===== src/rtl/mcp_ctrl_pkg.sv =====
// Shared encodings for the multicycle MIPS main controller: states, opcodes,
// datapath select codes and the packed control word.
package mcp_ctrl_pkg;

  localparam logic [3:0] S_FETCH   = 4'd0;
  localparam logic [3:0] S_DECODE  = 4'd1;
  localparam logic [3:0] S_MEMADR  = 4'd2;
  localparam logic [3:0] S_MEMRD   = 4'd3;
  localparam logic [3:0] S_MEMWB   = 4'd4;
  localparam logic [3:0] S_MEMWR   = 4'd5;
  localparam logic [3:0] S_EXEC    = 4'd6;
  localparam logic [3:0] S_RTYPEWB = 4'd7;
  localparam logic [3:0] S_BRANCH  = 4'd8;
  localparam logic [3:0] S_JUMP    = 4'd9;
  localparam logic [3:0] S_IDLE    = 4'd10;

  localparam logic [5:0] OP_RTYPE = 6'b000000;
  localparam logic [5:0] OP_LW    = 6'b100011;
  localparam logic [5:0] OP_SW    = 6'b101011;
  localparam logic [5:0] OP_BEQ   = 6'b000100;
  localparam logic [5:0] OP_J     = 6'b000010;

  localparam logic [1:0] PCS_ALU    = 2'b00;
  localparam logic [1:0] PCS_ALUOUT = 2'b01;
  localparam logic [1:0] PCS_JUMP   = 2'b10;

  localparam logic [1:0] ALU_ADD   = 2'b00;
  localparam logic [1:0] ALU_SUB   = 2'b01;
  localparam logic [1:0] ALU_FUNCT = 2'b10;

  localparam logic [1:0] SRCB_B      = 2'b00;
  localparam logic [1:0] SRCB_FOUR   = 2'b01;
  localparam logic [1:0] SRCB_IMM    = 2'b10;
  localparam logic [1:0] SRCB_IMM_SH = 2'b11;

  typedef struct packed {
    logic       pc_write;
    logic       pc_write_cond;
    logic       i_or_d;
    logic       mem_read;
    logic       mem_write;
    logic       mem_to_reg;
    logic       ir_write;
    logic [1:0] pc_source;
    logic [1:0] alu_op;
    logic       alu_src_a;
    logic [1:0] alu_src_b;
    logic       reg_write;
    logic       reg_dst;
    logic       instr_done;
  } ctrl_t;

  function automatic logic is_legal_op(input logic [5:0] op);
    return (op == OP_RTYPE) || (op == OP_LW) || (op == OP_SW) ||
           (op == OP_BEQ) || (op == OP_J);
  endfunction

endpackage


===== src/rtl/mcp_ctrl_decode.sv =====
// Pure state -> control-word decoder; no opcode input so outputs stay Moore.
module mcp_ctrl_decode
  import mcp_ctrl_pkg::*;
(
  input  logic [3:0] state_i,
  output ctrl_t      ctrl_o
);

  always_comb begin
    ctrl_o = '0;
    case (state_i)
      S_FETCH: begin
        ctrl_o.mem_read  = 1'b1;
        ctrl_o.ir_write  = 1'b1;
        ctrl_o.alu_src_b = SRCB_FOUR;
        ctrl_o.pc_write  = 1'b1;
        ctrl_o.pc_source = PCS_ALU;
      end
      S_DECODE: ctrl_o.alu_src_b = SRCB_IMM_SH;
      S_MEMADR: begin
        ctrl_o.alu_src_a = 1'b1;
        ctrl_o.alu_src_b = SRCB_IMM;
      end
      S_MEMRD: begin
        ctrl_o.mem_read = 1'b1;
        ctrl_o.i_or_d   = 1'b1;
      end
      S_MEMWB: begin
        ctrl_o.reg_write  = 1'b1;
        ctrl_o.mem_to_reg = 1'b1;
        ctrl_o.instr_done = 1'b1;
      end
      S_MEMWR: begin
        ctrl_o.mem_write  = 1'b1;
        ctrl_o.i_or_d     = 1'b1;
        ctrl_o.instr_done = 1'b1;
      end
      S_EXEC: begin
        ctrl_o.alu_src_a = 1'b1;
        ctrl_o.alu_op    = ALU_FUNCT;
      end
      S_RTYPEWB: begin
        ctrl_o.reg_write  = 1'b1;
        ctrl_o.reg_dst    = 1'b1;
        ctrl_o.instr_done = 1'b1;
      end
      S_BRANCH: begin
        ctrl_o.alu_src_a     = 1'b1;
        ctrl_o.alu_op        = ALU_SUB;
        ctrl_o.pc_write_cond = 1'b1;
        ctrl_o.pc_source     = PCS_ALUOUT;
        ctrl_o.instr_done    = 1'b1;
      end
      S_JUMP: begin
        ctrl_o.pc_write   = 1'b1;
        ctrl_o.pc_source  = PCS_JUMP;
        ctrl_o.instr_done = 1'b1;
      end
      default: ctrl_o = '0;
    endcase
  end

endmodule


===== src/rtl/mcp_main_control.sv =====
// Multicycle MIPS main controller: state register, next-state logic and the
// sticky illegal-opcode flag; outputs come from mcp_ctrl_decode.
module mcp_main_control
  import mcp_ctrl_pkg::*;
(
  input  logic       clk,
  input  logic       rst,
  input  logic [5:0] opcode,
  output logic       pc_write,
  output logic       pc_write_cond,
  output logic       i_or_d,
  output logic       mem_read,
  output logic       mem_write,
  output logic       mem_to_reg,
  output logic       ir_write,
  output logic [1:0] pc_source,
  output logic [1:0] alu_op,
  output logic       alu_src_a,
  output logic [1:0] alu_src_b,
  output logic       reg_write,
  output logic       reg_dst,
  output logic       instr_done,
  output logic       illegal_op,
  output logic [3:0] state_dbg
);

  logic [3:0] state_q, state_d;
  logic       ill_q, ill_d;
  ctrl_t      ctrl;

  always_comb begin
    state_d = S_FETCH;
    ill_d   = ill_q;
    case (state_q)
      S_IDLE:  state_d = S_FETCH;
      S_FETCH: state_d = S_DECODE;
      S_DECODE: begin
        case (opcode)
          OP_LW, OP_SW: state_d = S_MEMADR;
          OP_RTYPE:     state_d = S_EXEC;
          OP_BEQ:       state_d = S_BRANCH;
          OP_J:         state_d = S_JUMP;
          default:      state_d = S_FETCH;
        endcase
        if (!is_legal_op(opcode)) ill_d = 1'b1;
      end
      // IR still holds the memory opcode here; anything but SW is a load
      S_MEMADR: state_d = (opcode == OP_SW) ? S_MEMWR : S_MEMRD;
      S_MEMRD:  state_d = S_MEMWB;
      S_EXEC:   state_d = S_RTYPEWB;
      default:  state_d = S_FETCH;
    endcase
  end

  always_ff @(posedge clk or posedge rst) begin
    if (rst) begin
      state_q <= S_IDLE;
      ill_q   <= 1'b0;
    end else begin
      state_q <= state_d;
      ill_q   <= ill_d;
    end
  end

  mcp_ctrl_decode u_decode (
    .state_i (state_q),
    .ctrl_o  (ctrl)
  );

  assign pc_write      = ctrl.pc_write;
  assign pc_write_cond = ctrl.pc_write_cond;
  assign i_or_d        = ctrl.i_or_d;
  assign mem_read      = ctrl.mem_read;
  assign mem_write     = ctrl.mem_write;
  assign mem_to_reg    = ctrl.mem_to_reg;
  assign ir_write      = ctrl.ir_write;
  assign pc_source     = ctrl.pc_source;
  assign alu_op        = ctrl.alu_op;
  assign alu_src_a     = ctrl.alu_src_a;
  assign alu_src_b     = ctrl.alu_src_b;
  assign reg_write     = ctrl.reg_write;
  assign reg_dst       = ctrl.reg_dst;
  assign instr_done    = ctrl.instr_done;
  assign illegal_op    = ill_q;
  assign state_dbg     = state_q;

endmodule


===== config.mk =====
export PLATFORM = ihp-sg13g2
export DESIGN_NAME = mcp_main_control
export DESIGN_NICKNAME = d
export VERILOG_FILES = /design/src/rtl/mcp_ctrl_pkg.sv /design/src/rtl/mcp_ctrl_decode.sv /design/src/rtl/mcp_main_control.sv
export SDC_FILE = /design/constraint.sdc
export NUM_CORES = 1
export LEC_CHECK = 0
export ABC_AREA = 1
export BUFFER_PORTS_ARGS = -buffer_cell sg13g2_buf_2
export CORE_AREA = 30 30 93 96
export DETAILED_ROUTE_END_ITERATION = 10
export DIE_AREA = 0 0 123 126
export PLACE_DENSITY = 0.53
export SYNTH_ARGS = -nofsm -noshare
export SYNTH_HDL_FRONTEND = slang
export SYNTH_SLANG_ARGS = --single-unit

===== constraint.sdc =====
create_clock -name clk -period 1.6 [get_ports clk]
set_clock_uncertainty 0.05 [all_clocks]
set_input_delay 0.08 -clock clk [delete_from_list [all_inputs] [get_ports clk]]
set_output_delay 0.08 -clock clk [all_outputs]
set_load 0.01 [all_outputs]

Word level (Yosys, flattened, before mapping)
Index checks and enable logic that the tools add are counted.

Bits in latches: 0. Register bits after elaboration: 5. RAM bits: 0. Logic and storage cells: 47. Bits of input ports: 8. Memories kept: 0. Output and inout bits: 22. ROM bits: 0.

Equal/unequal tests: 13. Multiply operators: 0. Multiplexer cells: 17. Shifts and indexed selects: 0. Reductions and logical operators: 14. Bitwise logic cells: 1. Div/mod/pow operators: 0. Magnitude comparators: 0. Add/sub/neg operators: 0.

Operators with widths (count): $pmux W4 S5 (1); $eq A4 B3 Y1 const B (4); $pmux W4 S4 (1); $eq A6 B6 Y1 const B (2); $mux W1 (11); $reduce_or A2 Y1 (5); $eq A4 B2 Y1 const B (2); $eq A4 B4 Y1 const B (2); $pmux W2 S2 (2); $eq A6 B2 Y1 const B (1); $eq A6 B3 Y1 const B (1); $logic_not A6 Y1 (1); $pmux W2 S3 (1); $reduce_or A5 Y1 (1); $eq A4 B1 Y1 const B (1); $logic_not A4 Y1 (1); $logic_or A1 B1 Y1 (4); $mux W3 (1); $reduce_or A3 Y1 (1); $reduce_and A2 Y1 (1); $not A1 Y1 (1).

Logic depth before layout (Yosys ltp)
Gate-level depths: netlist of the first run.

Depth after elaboration: 7. Depth in mapped cells: 8. Gate-level depth less buffers: 8.

Cells and area by module
A second synthesis of the first run with hierarchy kept.

Cell total of the unflattened synthesis: 89. Area total of the unflattened synthesis: 934.4 um^2.

Modules (own cells, without submodules): mcp_main_control (instances 1, sequential area each 244.9 um^2, area each 602.4 um^2, cells an instance 47); mcp_ctrl_decode (instances 1, sequential area each 0.0 um^2, area each 332.0 um^2, cells an instance 42).

Least setup slack after synthesis of the first run
OpenSTA, ideal clock, no wires.

Path type: reg2out. Start: reg state_q[1], in the netlist state_dbg[1]. End: out alu_op[0]. Buffers on the path: 1. Required time: 1470 ps. Arrival: 659 ps. Slack: 811 ps. Stages on the path, launching flop included: 4. Cell sequence: dfrbpq_1 -> nand3_1 -> nor2_1 -> buf_1.

Word-level cells in the longest chain between the ends: 2. Elaborated cells between the ends (all ways): 3.

Ends and longest elaborated chain: start, declared (line mcp_main_control.sv:27) `logic [3:0] state_q, state_d;`; start signal, assigned (line mcp_main_control.sv:60) `state_q <= state_d;`; $eq A4 B4 Y1 or $eq A4 B3 Y1 (tied branches) (line mcp_ctrl_decode.sv:11) `case (state_i)`; $pmux W2 S2 (*) (line mcp_ctrl_decode.sv:11); end, declared (line mcp_main_control.sv:17) `output logic [1:0] alu_op,`.

Mark *: on every way between the ends. The rest lies on a longest branch, timed or not.

Worst setup path after layout of the first run
Start: reg state_q[1], in the netlist state_dbg[1]. End: out pc_write.

Word-level cells in the longest chain between the ends: 3. Elaborated cells between the ends (all ways): 4.

Ends and longest elaborated chain: $eq A4 B4 Y1 or $logic_not A4 Y1 (tied branches) (line mcp_ctrl_decode.sv:11); $reduce_or A2 Y1 (no line) (*); $mux W1 (*) (line mcp_ctrl_decode.sv:11); end, declared (line mcp_main_control.sv:9) `output logic pc_write,`.

Marks and branches as above.

==> impl_metrics.ini, run 1 <==
[critical_path]
arrival_ns = 0.87
slowest_delay_ns = 0.26
critPathRequiredTime_ns = 1.47
end_kind = output port
critPathKind = register to output port
crit_slowest_cell = dfrbpq_1
setup.worst_path.start_class = register
reg2reg_depth = 5
cp_cell_sequence = nand3_1, nor2_1, or2_1, buf_2
crit_path_max_fanout = 7

[routing]
post_drt_wl_per_cell_um = 23.4
drc_errors = 0
dr.pass1.iters = 2
route.metal3.wl_um = 1210
dr.max_layer_used = Metal3
first_iter_violations = 27
wl_metal4_um = 0
wirelength_um = 2410
ant_nets = 0
vias = 480
viasPerCell = 4.66
wl_metal2_um = 1200

[placed_design]
place_hpwl_um = 2180
place_area_um2 = 1050
io_buffers = 29
routabilityCongestion = 0.533

[floorplan]
io_pins = 30
die_area_um2 = 15500
rows = 17
core_um2 = 4010
die_w_um = 123
start_util = 0.200
die_y_um = 126
n_tap_cell = 0

[layout]
antennaDiodeCount = 0
area_delta_synth_final_pct = 35.0
final_cell_mix = buf_2, nor2_1, nand2_1
fin_area_um2 = 1090
fillers = 314
drive_above_1_share = 0.427
nNetsFinal = 112
layout_commonest_cell = buf_2

[clocking]
htreeDepth = 1
cts_root_buffer = buf_2
cts_setup_buffers = 0
cts_tree = built
clock-sinks = 5
ctsLongestPathBuffers = 2
cts_resized = 0
path_clk_slew_ns = 0.04
clock_latency_ns = 0.14
cts_hold_buf = 0
cts_buffers = 3

[sta]
rsz0062_at_grt = no
worst_slew_pin_slew_ns = 0.153
min_period_ns = 1.00
tns_ns = 0
finalSetupViolations = 0
maxSlewViolCount = 0
final_hold_viol_count = 0
max_freq_ghz = 0.997
slew_headroom = 0.939
post-route-period-util = 0.627
drv_fanout = 0

[power]
powerDensity_nw_per_um2 = 459
p_leak_nw = 182
ir_drop_mv = 4.96

[grt]
grt_usage = 0.0217
grt_max_degree = 8
grt-ovfl-total = 0
grt_first_pass_wirelength_um = 3610
grt_pass1_vias = 540
antenna_found_initial = 0

[hold_path]
hold_path_depth = 4
hold_class = input pin to register

[job]
maxCapViolCount = 0

[synthesis]
synth_top_cells_by_area = dfrbpq_1, nor2_1, nand2_1
ys_seq_area_frac = 0.305
synth_area_leader_cell = dfrbpq_1
ys_ff_latch = 5
synthesis.nets = 80
ys_types = 17
syn_area_um2 = 804
synthCells = 72
yosysWarnings = 1
synth_top_area_share = 0.305
synth_area_per_cell_um2 = 11.2

[run_status]
status = completed
[power breakdown]
group | switching (mW) | total [mW] | internal, mW
sequential | 0.0193 | 0.203 | 0.184
combinational | 0.128 | 0.226 | 0.0984
clock | 0.0299 | 0.0687 | 0.0386
[final cells by class]
| type | count | area, µm² | area share |
|---|---|---|---|
| Inverter | 11 | 68.9 | 0.0635 |
| Clock inverter | 1 | 5.44 | 0.00502 |
| Clock buffer | 3 | 27.2 | 0.0251 |
| Timing Repair Buffer | 29 | 263 | 0.242 |
| Sequential cell | 5 | 245 | 0.226 |
| Multi-Input combinational cell | 54 | 475 | 0.438 |
[path summary, 6_finish.rpt]
kind,startpoint,end,slack (ns)
worst min-delay path,opcode[4],state_dbg[0]$_DFF_PP0_,0.14
worst max-delay path,state_dbg[1]$_DFF_PP1_,pc_write,0.60
max in group asynchronous,rst,state_dbg[2]$_DFF_PP0_,1.29
worst max register to register,state_dbg[1]$_DFF_PP1_,state_dbg[2]$_DFF_PP0_,0.75
min in group asynchronous,rst,state_dbg[3]$_DFF_PP1_,0.19
worst min register to register,illegal_op$_DFFE_PP0P_,illegal_op$_DFFE_PP0P_,0.23
[Yosys cell counts]
library cell  number
a21oi_1            1
buf_1              2
dfrbpq_1           5
inv_1              8
inv_2              2
inv_4              1
nand2_1           12
nand2_2            3
nand2b_1           5
nand3_1            3
nor2_1            14
nor2_2             3
nor2b_1            2
nor3_1             4
nor3_2             3
o21ai_1            3
or2_1              1
[metrics by stage]
step / hold slack (ns) / total power, mW / worst slack, ns / util / instances
floorplan: 0.161 / 0.330 / 0.811 / - / 72
global placement: 0.229 / 0.441 / 0.719 / 0.262 / 99
detailed placement: 0.229 / 0.440 / 0.742 / 0.262 / 99
global route: 0.157 / 0.544 / 0.478 / 0.271 / 103
finish: 0.138 / 0.498 / 0.596 / 0.271 / 103
CTS: 0.136 / 0.511 / 0.576 / 0.271 / 103
[routing by layer]
layer   global-route usage  vias to the layer above
Metal2              0.0505                      194
Metal1                   -                      286
Metal4                   0                        0
Metal3              0.0378                        0
Metal5                   0                        -
[critical path: cells and delay by family (launching register included)]
kind | cells | cell delay, ns
AND/OR/NAND/NOR | 3 | 0.40
buffers and inverters | 1 | 0.08
flip-flops | 1 | 0.26
[registers in the layout, summed over array words and instances, names as in the netlist]
name        cells
illegal_op      1
state_dbg       4
[cells by family after synthesis]
family | count (synthesis) | synth area share
buffers and inverters | 13 | 0.104
AO/OA/AOI/OAI | 4 | 0.0451
AND/OR/NAND/NOR | 50 | 0.546
flip-flops | 5 | 0.305
Power figures use the tool's default switching activity.
==> inputs of run 2 (changes only) <==
Settings changed: ABC_AREA 1 to 0, PLACE_DENSITY 0.53 to 0.55.
Clock period 1.6 ns to 0.9 ns, I/O delays scaled along.
==> run 2 against run 1 <==
Net effect: first-iteration DRC count fell by 44%; global-route usage is essentially flat; non-clock buffer count up 6; clock-buffer cell count is the same; clock power rose by 88%; critical path depth unchanged; core utilization is 1.2 points higher; final area increased by 4.3%; setup slack worse by 0.55 ns; critical path type unchanged.
==> impl_metrics.ini, run 2 <==
[run_status]
status = completed

[placed_design]
routabilityCongestion = 0.505
place_area_um2 = 1050
io_buffers = 29
place_ws_ns = 0.0807
dp.cells = 91
place_hpwl_um = 2150

[layout]
antennaDiodeCount = 0
fillers = 294
fin_util = 0.282
largest_register_ffs = 4
layout_commonest_cell = buf_2
drive_above_1_share = 0.515
nNetsFinal = 106
fin_area_um2 = 1130
fin_cells = 97
final_cell_mix = buf_2, nor2_1, inv_1
area_delta_synth_final_pct = 38.1

[critical_path]
crit_top_cell = buf_2
critPathLaunch = state_dbg[2]$_DFF_PP0_
reg2reg_slack_ns = 0.11
cp_cell_sequence = buf_2, xor2_1, nor3_2, buf_2
crit_slowest_cell = dfrbpq_2
critPathKind = register to output port
reg2reg_depth = 4
setup.worst_path.start_class = register
arrival_ns = 0.76
crit_path_max_fanout = 6
slowest_delay_ns = 0.21
cp-endpoint = i_or_d
end_kind = output port
reg2reg_from = state_dbg[2]$_DFF_PP0_
r2r-end = illegal_op$_DFFE_PP0P_
critPathRequiredTime_ns = 0.81

[sta]
worst_slew_pin_slew_ns = 0.142
drv_fanout = 0
slew_headroom = 0.943
hold_ws_ns = 0.0846
tns_ns = 0
min_period_ns = 0.851
max_freq_ghz = 1.17
final_hold_viol_count = 0
rsz0062_at_grt = yes
maxSlewViolCount = 0
layout_setup_ws_ns = 0.0489
finalSetupViolations = 0
post-route-period-util = 0.946

[grt]
grt-ovfl-total = 0
grt_max_degree = 9
grt_first_pass_wirelength_um = 3560
grt_usage = 0.0220
antenna_found_initial = 0
grt_pass1_vias = 522

[synthesis]
synthesis.nets = 71
synth_area_per_cell_um2 = 13.0
synth_area_leader_cell = dfrbpq_1
synth_top_cells_by_area = dfrbpq_1, nor2_1, nor2b_1
ys_seq_area_frac = 0.299
ys_ff_latch = 5
yosysMostFrequentCell = nor2_1
yosysWarnings = 1
ys_top_cells_by_count = nor2_1, dfrbpq_1, inv_1, nand2_1, nor2b_1
synth_ff_type = dfrbpq_1
ys_types = 28
synth_top_area_share = 0.299
synthCells = 63
syn_area_um2 = 820

[job]
maxCapViolCount = 0

[power]
p_leak_nw = 182
p_total_mw = 0.953
ir_drop_mv = 6.02
powerDensity_nw_per_um2 = 842

[hold_path]
hold_path_depth = 3
hold_class = input pin to register

[clocking]
ctsLongestPathBuffers = 2
cts_buffers = 3
clock-sinks = 5
htreeDepth = 1
cts_root_buffer = buf_2
cts_tree = built
clock_latency_ns = 0.14
path_clk_slew_ns = 0.04

[routing]
viasPerCell = 4.93
drc_errors = 0
post_drt_wl_per_cell_um = 25.4
vias = 478
wirelength_um = 2460
dr.pass1.iters = 4
first_iter_violations = 15
ant_nets = 0

[floorplan]
core_um2 = 4010
die_y_um = 126
n_tap_cell = 0
io_pins = 30
die_w_um = 123
start_util = 0.205
die_area_um2 = 15500
rows = 17
[run 2: worst min-delay path by stage]
| stage | start | end | slack (ns) |
|---|---|---|---|
| 5_1_grt | opcode[1] | state_dbg[0]$_DFF_PP0_ | 0.07 |
| 3_3_place_gp | illegal_op$_DFFE_PP0P_ | illegal_op$_DFFE_PP0P_ | 0.22 |
| 2_1_floorplan | opcode[1] | state_dbg[0]$_DFF_PP0_ | 0.11 |
| 3_5_place_dp | opcode[1] | state_dbg[0]$_DFF_PP0_ | 0.23 |
| 6_report | opcode[1] | state_dbg[0]$_DFF_PP0_ | 0.08 |
| 4_1_cts | opcode[1] | state_dbg[0]$_DFF_PP0_ | 0.08 |
[run 2: layout make-up]
class | count | area, µm² | area share
repair buffers | 35 | 310 | 0.274
clock inverters | 1 | 5.44 | 0.00481
flip-flops and latches | 5 | 252 | 0.223
multi-input cells | 48 | 508 | 0.449
clock buffers | 3 | 27.2 | 0.0240
inverters | 5 | 29.0 | 0.0256
[run 2: power breakdown]
part	internal (mW)	switching [mW]	total [mW]
Sequential	0.333	0.0440	0.377
Combinational	0.205	0.242	0.447
Clock	0.0688	0.0597	0.129
Total	0.607	0.346	0.953
[run 2: metal layers]
layer | vias to the layer above | track usage | wire, µm
Metal3 | 0 | 0.0331 | 907
Metal2 | 201 | 0.0580 | 1560
Metal1 | 277 | - | -
Metal5 | - | 0 | 0
Metal4 | 0 | 0 | 0
[run 2: logic make-up after synthesis]
family                    count (synthesis)  synth area share
DFF                                       5             0.299
buffers and inverters                    10             0.108
xor gates and xnor gates                  4            0.0708
AOI/OAI and AO/OA                         8             0.108
and+or+nand+nor                          36             0.414
[run 2: worst max-delay path: cells and delay by family, from the launching register on]
family / cells / cell delay [ns]
XOR/XNOR: 1 / 0.12
buffers and inverters: 2 / 0.21
AND/OR/NAND/NOR: 1 / 0.07
flip-flops: 1 / 0.21
[run 2: timing repair]
action                     CTS  global route
hold buffers                 0             0
setup endpoints to repair   11            10
resized for setup            6             5
pin swaps                    0             1
setup buffers                1             1
==> inputs of run 3 (changes only) <==
Settings changed: PLACE_DENSITY 0.55 to 0.54.
Clock period 0.9 ns to 0.8 ns, I/O delays scaled along.
==> run 3 against run 2 <==
Net effect: power up 47%; sequential power rose by 9.0%; first-iteration DRC count increased by 80%; via count increased by 4.8%; non-clock buffer count up 10; core utilization up 6.1 points; final area rose by 22%; sequential share of layout area fell by 4.0 points; setup slack worse by 0.11 ns; the run now ends with negative setup slack unresolved; combinational power is 90% higher; clock power increased by 7%; register-to-register slack worse by 0.16 ns.
==> impl_metrics.ini, run 3 (synthesis gave the netlist of run 2 again) <==
[routing]
post_drt_wl_per_cell_um = 24.0
viasPerCell = 4.68
drc_errors = 0
dr.pass1.iters = 4
wirelength_um = 2560
ant_nets = 0
first_iter_violations = 27
vias = 501

[grt]
grt_most_used_layer = Metal2
grt_pass1_vias = 525
antenna_found_initial = 0
global_route.usage.metal3 = 0.0322
grt_first_pass_wirelength_um = 3690
grt_max_degree = 8
grt-ovfl-total = 0
grtUsagemetal4 = 0
grt_use_metal2 = 0.0621
grt_usage = 0.0226

[critical_path]
crit_path_max_fanout = 3
end_kind = output port
critPathKind = register to output port
setup.worst_path.start_class = register
cp_cell_sequence = buf_8, xnor2_1, nor2b_2, buf_2
critPathRequiredTime_ns = 0.71
slowest_delay_ns = 0.21
arrival_ns = 0.77
crit_slowest_cell = dfrbpq_2

[clocking]
path_clk_slew_ns = 0.04
cts_tree = built
clock_latency_ns = 0.14
cts_root_buffer = buf_2
cts_buffers = 3
clock-sinks = 5
cts_hold_buf = 0
htreeDepth = 1
ctsLongestPathBuffers = 2

[floorplan]
die_area_um2 = 15500
die_w_um = 123
n_tap_cell = 0
start_util = 0.205
die_y_um = 126
rows = 17
io_pins = 30
core_um2 = 4010

[sta]
worst_slew_pin_slew_ns = 0.133
max_freq_ghz = 1.16
slew_headroom = 0.947
drv_fanout = 0
finalSetupViolations = 16
layout_setup_ws_ns = -0.0612
final_hold_viol_count = 0
post-route-period-util = 1.08
min_period_ns = 0.861
rsz0062_at_grt = yes
maxSlewViolCount = 0
tns_ns = -0.544

[hold_path]
hold_class = input pin to register

[power]
combPwrFrac = 0.608
pwr-share-clk = 0.099
p_leak_nw = 174
p_switching_mw = 0.471
ir_drop_mv = 4.62
p_seq_frac = 0.294
powerDensity_nw_per_um2 = 1020
p_int_mw = 0.929
p_sw_frac = 0.337

[layout]
fin_util = 0.343
area_delta_synth_final_pct = 67.9
nNetsFinal = 116
multi_input_area_um2 = 543
drive_above_1_share = 0.617
final_cell_mix = buf_2, buf_1, nor2_2
layout_commonest_cell = buf_2
largest_register_ffs = 4
antennaDiodeCount = 0
fillers = 277
seq_area_um2 = 252

[run_status]
violations = negative setup slack
status = finished with violations

[placed_design]
place_hpwl_um = 2120
routabilityCongestion = 0.513
place_ws_ns = -0.0372
io_buffers = 29

[job]
maxCapViolCount = 0
[run 3: power by group through the flow]
stage	clock (mW)	combinational [mW]	sequential (mW)
global placement	0	0.532	0.400
finish	0.138	0.851	0.411
floorplan	0	0.315	0.388
CTS	0.143	0.806	0.408
global route	0.152	0.914	0.414
detailed placement	0	0.529	0.404
[run 3: worst max-delay path: cells and delay by family (launching register included)]
family,cells,cell delay [ns]
and+or+nand+nor,1,0.14
DFF,1,0.21
xor gates and xnor gates,1,0.12
buffers and inverters,2,0.16
[run 3: area by class of cell]
type                            count  share of cell area
Multi-Input combinational cell     48               0.394
Timing Repair Buffer               45               0.366
Sequential cell                     5               0.183
Inverter                            5              0.0329
Clock buffer                        3              0.0198
Clock inverter                      1             0.00395
[run 3: through the flow]
stage	area (µm²)	total power, mW	std cells	hold WS, ns
after global placement	1090	0.932	95	0.228
after global routing	1380	1.48	107	0.0961
after floorplan	820	0.703	63	0.107
after detailed placement	1090	0.933	95	0.227
after CTS	1310	1.36	105	0.0792
final	1380	1.40	107	0.0814
[run 3: per-layer routing]
metal	part of all wire	wire [µm]	up-vias
Metal5	0	0	-
Metal4	0.00078	2	0
Metal3	0.36	930	2
Metal2	0.64	1630	198
Metal1	-	-	301
[run 3: repair_timing]
action                     4_1_cts  5_1_grt
setup endpoints to repair       17       20
cloned                           0        0
resized for setup               21       10
setup buffers                    6        2
pin swaps                        2        3
[run 3: final timing paths]
check / depth (start not counted) / slack, ns / to / from
worst max-delay path: 4 / -0.06 / alu_src_b[1] / state_dbg[0]$_DFF_PP0_
worst min-delay path: 3 / 0.08 / state_dbg[0]$_DFF_PP0_ / opcode[1]
worst max register to register: 5 / -0.05 / state_dbg[2]$_DFF_PP0_ / state_dbg[0]$_DFF_PP0_
worst min register to register: 2 / 0.23 / illegal_op$_DFFE_PP0P_ / illegal_op$_DFFE_PP0P_
max in group asynchronous: 2 / 0.55 / illegal_op$_DFFE_PP0P_ / rst
min in group asynchronous: 2 / 0.13 / state_dbg[1]$_DFF_PP1_ / rst
